`src/rtl/uart_pkg.sv`:
```
// Shared UART definitions: parity encodings, receiver FSM states and the baud divisor.
package uart_pkg;
  localparam int PAR_NONE = 0;
  localparam int PAR_ODD  = 1;
  localparam int PAR_EVEN = 2;

  typedef enum logic [2:0] {
    IDLE,
    START,
    DATA,
    PARITY,
    STOP,
    WAIT_IDLE
  } rx_state_t;

  // Rounded clocks-per-bit; 217 for 25 MHz / 115200.
  function automatic int uart_div(input int clk_hz, input int baud);
    return (clk_hz + baud / 2) / baud;
  endfunction
endpackage

```
`src/rtl/sync_fifo.sv`:
```
// First-word-fall-through FIFO: head data is combinational from storage, zero while empty.
// A write while full is ignored unless a read frees the slot in the same cycle.
module sync_fifo #(
  parameter int WIDTH = 9,
  parameter int DEPTH = 16
) (
  input  logic                     clock,
  input  logic                     reset,
  input  logic                     wr_vld,
  input  logic [WIDTH-1:0]         wr_dat,
  input  logic                     rd_rdy,
  output logic                     rd_vld,
  output logic [WIDTH-1:0]         rd_dat,
  output logic                     full,
  output logic [$clog2(DEPTH):0]   level
);
  localparam int AW = $clog2(DEPTH);

  logic [WIDTH-1:0] mem [DEPTH];
  logic [AW:0]      wptr;
  logic [AW:0]      rptr;
  logic             do_rd;
  logic             do_wr;

  // Pointers carry one extra bit so full and empty stay distinguishable.
  assign level  = wptr - rptr;
  assign rd_vld = (wptr != rptr);
  assign full   = (level == (AW+1)'(DEPTH));
  assign do_rd  = rd_vld & rd_rdy;
  assign do_wr  = wr_vld & (~full | do_rd);
  assign rd_dat = rd_vld ? mem[rptr[AW-1:0]] : '0;

  always_ff @(posedge clock or posedge reset) begin
    if (reset) begin
      wptr <= '0;
      rptr <= '0;
    end else begin
      if (do_wr) wptr <= wptr + 1'b1;
      if (do_rd) rptr <= rptr + 1'b1;
    end
  end

  always_ff @(posedge clock) begin
    if (do_wr) mem[wptr[AW-1:0]] <= wr_dat;
  end
endmodule

```
`src/rtl/uart_rx_fifo.sv`:
```
// UART receiver (2-flop synchroniser, mid-bit sampling) buffering {perr, data} in a FWFT FIFO.
// m_valid rises one cycle after the last stop sample; a full FIFO drops the character and pulses overflow.
module uart_rx_fifo
  import uart_pkg::*;
#(
  parameter int CLK_HZ     = 25000000,
  parameter int BAUD       = 115200,
  parameter int DATA_BITS  = 8,
  parameter int PARITY     = 0,
  parameter int STOP_BITS  = 1,
  parameter int FIFO_DEPTH = 16
) (
  input  logic                          clock,
  input  logic                          reset,
  input  logic                          rxd,
  input  logic                          en,
  output logic                          m_valid,
  input  logic                          m_ready,
  output logic [7:0]                    m_data,
  output logic                          m_perr,
  output logic                          frame_err,
  output logic                          overflow,
  output logic [$clog2(FIFO_DEPTH):0]   level,
  output logic                          busy
);
  localparam int DIV   = uart_div(CLK_HZ, BAUD);
  localparam int CNT_W = $clog2(DIV + 1);
  // Expiry is the cycle the counter sits at zero, so a reload of DIV-1 spaces samples DIV apart.
  localparam logic [CNT_W-1:0] CNT_HALF = CNT_W'(DIV / 2);
  localparam logic [CNT_W-1:0] CNT_BIT  = CNT_W'(DIV - 1);

  rx_state_t            state;
  logic                 rx_meta;
  logic                 rxs;
  logic [CNT_W-1:0]     baud_cnt;
  logic [3:0]           bit_cnt;
  logic [DATA_BITS-1:0] shreg;
  logic                 perr;
  logic                 par_exp;
  logic                 tick;
  logic                 push_vld;
  logic [8:0]           push_dat;
  logic [8:0]           head_dat;
  logic                 fifo_full;

  always_ff @(posedge clock or posedge reset) begin
    if (reset) begin
      rx_meta <= 1'b1;
      rxs     <= 1'b1;
    end else begin
      rx_meta <= rxd;
      rxs     <= rx_meta;
    end
  end

  assign tick    = (baud_cnt == '0);
  assign par_exp = (PARITY == PAR_ODD) ? ~^shreg : ^shreg;
  assign busy    = (state != IDLE);

  always_ff @(posedge clock or posedge reset) begin
    if (reset) begin
      state     <= IDLE;
      baud_cnt  <= '0;
      bit_cnt   <= '0;
      shreg     <= '0;
      perr      <= 1'b0;
      push_vld  <= 1'b0;
      push_dat  <= '0;
      frame_err <= 1'b0;
    end else begin
      push_vld  <= 1'b0;
      frame_err <= 1'b0;
      if (state != IDLE && !en) begin
        state   <= IDLE;
        bit_cnt <= '0;
      end else begin
        if (!tick) baud_cnt <= baud_cnt - 1'b1;
        case (state)
          IDLE: begin
            if (en && !rxs) begin
              baud_cnt <= CNT_HALF;
              state    <= START;
            end
          end
          START: begin
            if (tick) begin
              if (!rxs) begin
                baud_cnt <= CNT_BIT;
                bit_cnt  <= '0;
                perr     <= 1'b0;
                state    <= DATA;
              end else begin
                state <= IDLE;
              end
            end
          end
          DATA: begin
            if (tick) begin
              shreg    <= {rxs, shreg[DATA_BITS-1:1]};
              baud_cnt <= CNT_BIT;
              if (bit_cnt == 4'(DATA_BITS - 1)) begin
                bit_cnt <= '0;
                state   <= (PARITY != PAR_NONE) ? uart_pkg::PARITY : STOP;
              end else begin
                bit_cnt <= bit_cnt + 1'b1;
              end
            end
          end
          uart_pkg::PARITY: begin
            if (tick) begin
              perr     <= rxs ^ par_exp;
              baud_cnt <= CNT_BIT;
              state    <= STOP;
            end
          end
          STOP: begin
            if (tick) begin
              baud_cnt <= CNT_BIT;
              if (!rxs) begin
                frame_err <= 1'b1;
                bit_cnt   <= '0;
                state     <= WAIT_IDLE;
              end else if (bit_cnt == 4'(STOP_BITS - 1)) begin
                push_vld <= 1'b1;
                push_dat <= {perr, 8'(shreg)};
                bit_cnt  <= '0;
                state    <= IDLE;
              end else begin
                bit_cnt <= bit_cnt + 1'b1;
              end
            end
          end
          WAIT_IDLE: begin
            if (rxs) state <= IDLE;
          end
          default: state <= IDLE;
        endcase
      end
    end
  end

  sync_fifo #(
    .WIDTH (9),
    .DEPTH (FIFO_DEPTH)
  ) u_fifo (
    .clock  (clock),
    .reset  (reset),
    .wr_vld (push_vld),
    .wr_dat (push_dat),
    .rd_rdy (m_ready),
    .rd_vld (m_valid),
    .rd_dat (head_dat),
    .full   (fifo_full),
    .level  (level)
  );

  assign m_data = head_dat[7:0];
  assign m_perr = head_dat[8];

  // A same-cycle pop makes room, so only an unrelieved full drops the character.
  always_ff @(posedge clock or posedge reset) begin
    if (reset) overflow <= 1'b0;
    else       overflow <= push_vld & fifo_full & ~(m_valid & m_ready);
  end
endmodule

```
`config.mk`:
```
export PLATFORM = ihp-sg13g2
export DESIGN_NAME = uart_rx_fifo
export DESIGN_NICKNAME = d
export VERILOG_FILES = /design/src/rtl/uart_pkg.sv /design/src/rtl/sync_fifo.sv /design/src/rtl/uart_rx_fifo.sv
export SDC_FILE = /design/constraint.sdc
export NUM_CORES = 1
export LEC_CHECK = 0
export BUFFER_PORTS_ARGS = -buffer_cell sg13g2_buf_2
export CAP_MARGIN = 20
export CORE_ASPECT_RATIO = 1.5
export CORE_MARGIN = 20
export CORE_UTILIZATION = 30
export CTS_BUF_LIST = sg13g2_buf_4 sg13g2_buf_8
export CTS_CLUSTER_DIAMETER = 120
export DETAILED_ROUTE_END_ITERATION = 16
export PLACE_DENSITY = 0.49
export REMOVE_ABC_BUFFERS = 1
export SYNTH_ARGS = -nofsm -noshare
export SYNTH_HDL_FRONTEND = slang
export SYNTH_SLANG_ARGS = --single-unit
```
`constraint.sdc`:
```
create_clock -name clock -period 1.35 [get_ports clock]
set_input_delay 0.135 -clock clock [delete_from_list [all_inputs] [get_ports clock]]
set_output_delay 0.135 -clock clock [all_outputs]
set_load 0.05 [all_outputs]
```
==> impl_metrics.csv, run 1 <==
group,metric,value,unit
run_status,outcome,"complete, but fails checks",
run_status,violations,"max-fanout violations, negative setup slack",
cells_and_area,area_growth,21.8,%
yosys,synth_top_area_share,0.549,
cts,cts_buffers,49,
timing,tns,-3520,ps
yosys,synthCells,713,
power,ir_drop,0.0182,V
setup_path,endpoint_kind,"primary output",
routing,dr_total_vias,5801,
floorplanning,core.rowCount,76,
routing,routedWlPerCell,28.9,µm
cells_and_area,fill_cells,3421,
routing,dr.pass1.iters,4,
yosys,synth-seq-cells,192,
floorplanning,dieArea,78200,µm²
yosys,synth_xor_xnor_area_share,0.0229,
power,p_seq_frac,0.493,
cts,clkTransAtPathRegs,30,ps
global_route,grt_max_degree,17,
routing,routed_wl,29000,µm
flow_run,drv_cap,0,
setup_path,cp.required,1220,ps
routing,vias_per_cell,5.78,
routing,drt_iter0_drc,193,
power,power_frac_comb,0.248,
global_route,overflow,0,
timing,finalHoldViolations,0,
timing,rsz0062_at_grt,"yes",
cells_and_area,postLayoutCellArea,20900,µm²
timing,worst_slack,-133,ps
yosys,synth_warnings,1,
yosys,yosys.area_share.simple,0.0703,
timing,drv_fanout,1,
placement,dp_slack,-38.6,ps
yosys,synthMuxAreaShare,0.256,
power,internal_power,0.0131,W
setup_path,critPathLaunchType,"register",
floorplanning,start_util,0.306,
placement,io_buffers,22,
placement,dpl_cell_area,18900,µm²
timing,slew_violations,0,
cells_and_area,layout_commonest_cell,"dfrbpq_1",
timing,skew,8.78,ps
floorplanning,fp.coreArea,56000,µm²
cells_and_area,fin_nets,1011,
power,cellPowerDensity,788,nW/µm²
timing,tightest_slew,267,ps
yosys,netlist_area,17100,µm²
floorplanning,taps,0,
worst_hold_path,worstHoldPathType,"input port to register",
cts,htreeDepth,5,
timing,slew_headroom,0.894,
setup_path,critPathKind,"register to primary output",
power,p_leak,2330,nW
setup_path,crit_arrival,1350,ps
yosys,synth_comb_area_leader,"multiplexers",
placement,dp_hpwl,22000,µm
global_route,grt_usage,0.0507,
global_route,antenna_found_initial,0,
routing,detail-route-antenna-nets,0,
timing,period_needed,1480,ps
yosys,synth-compound-area-share,0.0429,
cts,cts_num_sinks,192,
global_route,grt_pass1_wl,44800,µm
setup_path,path_max_fanout,8,
cts,cts_tree,"done",
timing,fmax,674,MHz
power,clockPowerShare,0.259,
yosys,synth_area_per_cell,24.0,µm²
cts,clockBufferDepth,3,
yosys,synthFlopType,"dfrbpq_1",
yosys,yosysUniqueCellTypes,32,
cells_and_area,final_cell_count_no_fill,1004,
cells_and_area,insertedDiodeCount,0,
cts,clock_latency,320,ps
cts,clock-root-buffer,"buf_8",
routing,route.detailed.drc,0,
cells_and_area,drive_above_1_share,0.174,
floorplanning,fp.dieW,235,µm
power,switching_power,0.00335,W
power,swShare,0.204,
timing,post-route-period-util,1.10,
floorplanning,io_pins,23,
cells_and_area,mostFrequentLayoutCells,"190 x dfrbpq_1, 166 x mux2_1, 144 x tiehi, 99 x buf_8, 80 x buf_1",
yosys,yosysTopAreaCell,"dfrbpq_1",
placement,finalWeightedCongestion,0.459,
yosys,ys_seq_area_frac,0.549,
floorplanning,fp.dieH,333,µm
timing,report.final.setup_viol,63,
global_route,grt_pass1_vias,6320,
placement,dp_cells,931,
yosys,ys_top_cells_by_area,"dfrbpq_1 55%, mux2_1 18%, mux4_1 8.0%",
## metrics by stage
| step | total power (W) | hold slack (ps) | utilization |
|---|---|---|---|
| 6_report | 0.0164 | 70.4 | 0.373 |
| 5_1_grt | 0.0170 | 51.2 | 0.373 |
| 4_1_cts | 0.0163 | 25.4 | 0.366 |
| 3_5_place_dp | 0.0117 | 185 | 0.337 |
| 3_3_place_gp | 0.0117 | 185 | 0.337 |
| 2_1_floorplan | 0.0108 | 184 | - |
## synth_stat cells (7+ instances only)
| cell | n |
|---|---|
| and2_1 | 10 |
| nor2b_1 | 9 |
| xnor2_1 | 19 |
| buf_2 | 12 |
| nand3_1 | 21 |
| nor2_1 | 19 |
| buf_8 | 20 |
| nand2_1 | 26 |
| a22oi_1 | 24 |
| mux4_1 | 36 |
| inv_1 | 15 |
| nor3_1 | 11 |
| xor2_1 | 8 |
| nand2_2 | 9 |
| nand2b_1 | 7 |
| buf_1 | 34 |
| dfrbpq_1 | 192 |
| mux2_1 | 166 |
| a21oi_1 | 27 |
| o21ai_1 | 12 |
## cell families after synthesis
family,after synthesis
other,1
buffers and inverters,87
AO/OA/AOI/OAI,72
multiplexers,202
flip-flops,192
XOR/XNOR,27
AND/OR/NAND/NOR,132
## power by group through the flow
stage / registers (W) / clock network, W / logic (W)
2_1_floorplan: 0.00846 / 0 / 0.00230
3_3_place_gp: 0.00815 / 0 / 0.00355
3_5_place_dp: 0.00816 / 0 / 0.00354
4_1_cts: 0.00810 / 0.00436 / 0.00386
5_1_grt: 0.00812 / 0.00458 / 0.00431
6_report: 0.00810 / 0.00425 / 0.00407
## state kept, by name, indices dropped and copies added, names as in the netlist, 3 cells and up
signal and flops:
state 3, u_fifo.wptr 5, bit_cnt 4, baud_cnt 8, shreg 8, u_fifo.rptr 5, u_fifo.mem 144, push_dat 9
## cell type report
class                   count  area (µm²)  area share
flip-flops and latches    192        9410       0.451
multi-input cells         433        6810       0.326
repair buffers            171        2350       0.113
clock buffers              49        1160      0.0554
tie cells                 144        1050      0.0501
inverters                  15        87.1     0.00417
## routing by layer
layer,part of all wire,global-route usage,wire length [µm]
Metal2,0.62,0.136,17900
Metal3,0.38,0.0723,10900
Metal4,0.0066,0.000330,192
Metal5,0,0,0
## critical path, stage by stage (launching register included)
cell and delay (ps):
dfrbpq_2 210, buf_16 90, buf_16 80, buf_2 80
mux4_1 210, a22oi_1 100, a21oi_2 130, buf_8 120
## worst paths after layout
path / start / endpoint / slack, ps / cells past startpoint
max reg2reg: u_fifo.rptr[0] / u_fifo.mem[14][8] / -60 / 10
min in group asynchronous: reset / u_fifo.rptr[1] / 160 / 2
max in group asynchronous: reset / bit_cnt[1] / 800 / 4
max: u_fifo.rptr[0] / m_data[6] / -130 / 7
min reg2reg: rx_meta / rxs / 190 / 0
min: m_ready / u_fifo.rptr[0] / 70 / 3
## timing repair
action	in CTS	in global routing
hold endpoints to repair	1	0
setup buffers	12	16
gates resized for setup	65	34
endpoints found under the setup margin	45	143
pin swaps	16	19
hold buffers	1	0
Power figures use the tool's default switching activity.
==> run 2: changes to the inputs <==
Settings changed: GPL_TIMING_DRIVEN set to 0.
Clock period 1.35 ns to 1.76 ns, I/O delays scaled along.
==> run 2 against run 1 <==
The run ends with max-fanout violations unresolved. Sequential share of layout area is 2.3 points higher. Via count increased by 2.3%. Hold slack got worse by 11 ps. Combinational power fell by 31%. Register-to-register slack better by 170 ps.
==> impl_metrics.csv, run 2 (synthesized netlist as in run 1, its figures left out) <==
group,metric,value,unit
timing,drv_fanout,1,
routing,wl_metal3,12000,µm
setup_path,path_buf_inv,5,
setup_path,path_max_fanout,8,
cts,clkTransAtPathRegs,30,ps
flow_run,drv_cap,0,
run_status,violations,"max-fanout violations",
floorplanning,dieArea,78200,µm²
floorplanning,io_pins,23,
routing,dr_total_vias,5932,
cts,clock_latency,320,ps
setup_path,crit_arrival,1850,ps
cells_and_area,final_cell_count_no_fill,956,
cells_and_area,fin_nets,963,
global_route,grt_pass1_wl,49500,µm
setup_path,critPathKind,"register to register",
setup_path,crit_path_frequent_cell,"buf_1",
global_route,grt_usage,0.0581,
timing,whs,59.8,ps
setup_path,endpoint_kind,"register",
power,power,0.0123,W
cells_and_area,insertedDiodeCount,0,
power,ir_drop,0.00753,V
cells_and_area,drive_above_1_share,0.150,
routing,wl_metal2,20800,µm
setup_path,cpPeakStageDelay,230,ps
cts,clock-root-buffer,"buf_8",
timing,tightest_slew,379,ps
timing,finalHoldViolations,0,
placement,io_buffers,22,
setup_path,critPathLaunchType,"register",
timing,skew,7.92,ps
power,cellPowerDensity,621,nW/µm²
cells_and_area,layout_commonest_cell,"dfrbpq_1",
cells_and_area,fin_util,0.354,
setup_path,cp.required,1960,ps
setup_path,cp_top_family,"buffers and inverters",
cts,htreeDepth,5,
timing,rsz0062_at_grt,"yes",
floorplanning,taps,0,
timing,post-route-period-util,0.940,
floorplanning,fp.coreArea,56000,µm²
setup_path,crit_chain,"buf_8, buf_16, xor2_1, nor4_2, buf_1, nand2_2, buf_1, and3_1, buf_2, mux2_1",
floorplanning,fp.dieH,333,µm
timing,slew_headroom,0.849,
cts,clockBufferDepth,3,
cts,cts_num_sinks,192,
global_route,grt_pass1_vias,6332,
timing,slew_violations,0,
routing,detail-route-antenna-nets,0,
routing,top_layer,"Metal4",
timing,fmax,604,MHz
floorplanning,fp.dieW,235,µm
placement,dp_hpwl,25400,µm
routing,drt_iter0_drc,234,
placement,finalWeightedCongestion,0.459,
cts,cts_buffers,49,
cells_and_area,area_growth,15.9,%
routing,vias_per_cell,6.21,
routing,dr.pass1.iters,4,
power,p_leak,2380,nW
setup_path,worst_path_max_delay_cell,"buf_2",
timing,period_needed,1650,ps
timing,report.final.setup_viol,0,
floorplanning,start_util,0.306,
cells_and_area,mostFrequentLayoutCells,"189 x dfrbpq_1, 166 x mux2_1, 144 x tiehi, 62 x buf_8, 59 x buf_1",
floorplanning,core.rowCount,76,
worst_hold_path,worstHoldPathType,"input port to register",
routing,routed_wl,33500,µm
routing,route.detailed.drc,0,
global_route,grt_max_degree,17,
global_route,overflow,0,
placement,dp_cells,884,
cells_and_area,largest_reg_flops,144,
routing,wl_metal4,639,µm
run_status,outcome,"complete, but fails checks",
cts,cts_tree,"done",
global_route,antenna_found_initial,0,
routing,routedWlPerCell,35.0,µm
timing,tns,0,ps
## run 2: cell types whose count changed in the layout (fill, tap and decap cells not counted), moves of 3 or more
cell / before / now
buf_2: 29 / 32
buf_4: 6 / 16
buf_8: 99 / 62
buf_16: 5 / 2
buf_1: 80 / 59
a21oi_1: 16 / 21
a21oi_2: 11 / 6
## run 2: power by group
part           internal, W  switching (W)
Combinational      0.00154        0.00126
Sequential         0.00613       0.000107
Clock              0.00204        0.00124
## run 2: final timing paths
check,start,to,slack (ps),cells after the start
max,u_fifo.rptr[0],u_fifo.mem[2][8],110,10
max in group asynchronous,reset,push_dat[6],870,5
min,en,perr,60,3
min in group asynchronous,reset,u_fifo.wptr[4],300,3
min reg2reg,rx_meta,rxs,190,0
max reg2reg,u_fifo.rptr[0],u_fifo.mem[2][8],110,10
## run 2: area by class of cell
class / instances / area [µm²]
repair buffers: 123 / 1360
clock buffers: 49 / 1160
multi-input cells: 433 / 6790
tie cells: 144 / 1050
fillers: 3458 / 36100
inverters: 15 / 81.6
flip-flops and latches: 192 / 9410
## run 2: what timing repair did
item	4_1_cts	5_1_grt
setup buffers	16	7
resized for setup	79	23
endpoints found under the hold margin	1	0
hold buffers	1	0
pin swaps	8	14
setup endpoints to repair	186	97
## run 2: metal layers
| layer | up-vias | track usage |
|---|---|---|
| Metal5 | - | 0 |
| Metal4 | 0 | 0 |
| Metal3 | 42 | 0.0755 |
| Metal2 | 2796 | 0.166 |
| Metal1 | 3094 | - |
## run 2: metrics by stage
step	cell area (µm²)	setup WS (ps)
global route	19800	-20.8
global placement	17400	-1660
floorplan	17200	-1350
detailed placement	18000	-711
finish	19800	105
CTS	19600	-30.2
## run 2: worst min-delay path, stage by stage
cell     delay, ps
buf_2           70
nand4_1         50
o21ai_1         50
==> run 3: changes to the inputs <==
Settings changed: CTS_BUF_LIST sg13g2_buf_4 sg13g2_buf_8 to unset.
==> run 3 against run 2 <==
The flow still finishes with violations (max-fanout violations). Critical path depth is 2 lower. Cell area is 5.7% higher. First-iteration DRC count up 18%. Clock skew fell by 2.4 ps. Register-to-register slack better by 20 ps. Sequential share of layout area down 2.5 points. Maximum frequency grew 0.84%. Global-route usage is essentially flat. Total power grew 19%. Largest power group unchanged. Highest routed layer unchanged.
==> impl_metrics.csv, run 3 (synthesized netlist as in run 1, its figures left out) <==
group,metric,value,unit
run_status,outcome,"complete, but fails checks",
run_status,violations,"max-fanout violations",
flow_run,drv_cap,0,
routing,routed_wl,33600,µm
cts,clkTransAtPathRegs,20,ps
placement,dp_cells,884,
routing,dr_total_vias,5929,
placement,dp_hpwl,25400,µm
cells_and_area,layout_commonest_cell,"dfrbpq_1",
setup_path,endpoint_kind,"primary output",
timing,post-route-period-util,0.932,
floorplanning,fp.dieW,235,µm
timing,worst_slack,119,ps
setup_path,crit_arrival,1460,ps
timing,period_needed,1640,ps
cts,cts_buffers,49,
cts,clockBufferDepth,3,
cts,clock_latency,300,ps
routing,dr.pass1.iters,4,
routing,vias_per_cell,6.21,
cts,cts_tree,"done",
global_route,grt_pass1_wl,49500,µm
setup_path,critPathLaunchType,"register",
setup_path,critPathKind,"register to primary output",
floorplanning,taps,0,
cts,cts_num_sinks,192,
setup_path,path_max_fanout,8,
cells_and_area,mostFrequentLayoutCells,"189 x dfrbpq_1, 166 x mux2_1, 144 x tiehi, 58 x buf_1, 52 x buf_16",
cells_and_area,area_growth,22.4,%
timing,fmax,609,MHz
cells_and_area,drive_above_1_share,0.155,
routing,drt_iter0_drc,276,
global_route,overflow,0,
cells_and_area,fin_nets,962,
power,p_leak,2350,nW
cells_and_area,postLayoutCellArea,21000,µm²
cts,htreeDepth,5,
worst_hold_path,worstHoldPathType,"input port to register",
global_route,grt_usage,0.0583,
timing,report.final.setup_viol,0,
placement,io_buffers,22,
power,ir_drop,0.00764,V
timing,tns,0,ps
floorplanning,start_util,0.306,
floorplanning,fp.dieH,333,µm
global_route,grt_max_degree,17,
floorplanning,core.rowCount,76,
placement,dp_slack,-711,ps
cells_and_area,final_cell_count_no_fill,955,
timing,finalHoldViolations,0,
setup_path,cp.required,1580,ps
timing,tightest_slew,381,ps
cells_and_area,largest_reg_flops,144,
floorplanning,io_pins,23,
timing,drv_fanout,1,
global_route,antenna_found_initial,0,
routing,route.detailed.drc,0,
timing,slew_headroom,0.848,
timing,slew_violations,0,
routing,routedWlPerCell,35.1,µm
routing,detail-route-antenna-nets,0,
floorplanning,dieArea,78200,µm²
timing,skew,5.52,ps
placement,finalWeightedCongestion,0.459,
cts,clock-root-buffer,"buf_16",
timing,whs,86.2,ps
cells_and_area,insertedDiodeCount,0,
global_route,grt_pass1_vias,6293,
placement,dpl_cell_area,18000,µm²
floorplanning,fp.coreArea,56000,µm²
power,cellPowerDensity,698,nW/µm²
-- run 3: power by group --
group / switching (W) / internal (W) / total, W
Sequential: 0.000106 / 0.00614 / 0.00624
Clock: 0.00160 / 0.00403 / 0.00563
Combinational: 0.00125 / 0.00150 / 0.00275
Total: 0.00295 / 0.0117 / 0.0146
-- run 3: routing by layer --
layer,routed length (µm),global-route usage,vias to the layer above
Metal1,-,-,3094
Metal2,21000,0.168,2790
Metal3,12100,0.0745,45
Metal4,473,0,0
Metal5,0,0,-
-- run 3: cell type report --
class	count	area, µm²
Timing Repair Buffer	122	1400
Fill cell	3357	35000
Clock buffer	49	2220
Inverter	15	83.5
Tie cell	144	1050
Multi-Input combinational cell	433	6810
Sequential cell	192	9410
-- run 3: final timing paths --
kind,start,endpoint,slack (ps),cells past startpoint
min,en,perr,90,3
min reg2reg,rx_meta,rxs,190,0
max,u_fifo.rptr[1],m_perr,120,8
max in group asynchronous,reset,push_dat[0],860,5
min in group asynchronous,reset,u_fifo.wptr[4],310,3
max reg2reg,u_fifo.wptr[3],u_fifo.mem[2][8],130,9
-- run 3: timing repair --
item	in CTS	in global routing
pin swaps	8	6
gates resized for setup	75	36
setup endpoints to repair	186	135
gates cloned	0	0
endpoints found under the hold margin	1	0
hold buffers	1	0
setup buffers	13	9
-- run 3: worst max-delay path, stage by stage, from the launching register on --
cell and delay (ps):
dfrbpq_2 180, buf_4 90, buf_16 90, xor2_1 110, nor4_2 190, and2_2 200
buf_8 110, a21oi_2 70, buf_8 130
-- run 3: stage by stage --
stage	utilization	total power, W
2_1_floorplan	-	0.00825
3_3_place_gp	0.312	0.00888
3_5_place_dp	0.322	0.00873
4_1_cts	0.369	0.0145
5_1_grt	0.374	0.0150
6_report	0.374	0.0146
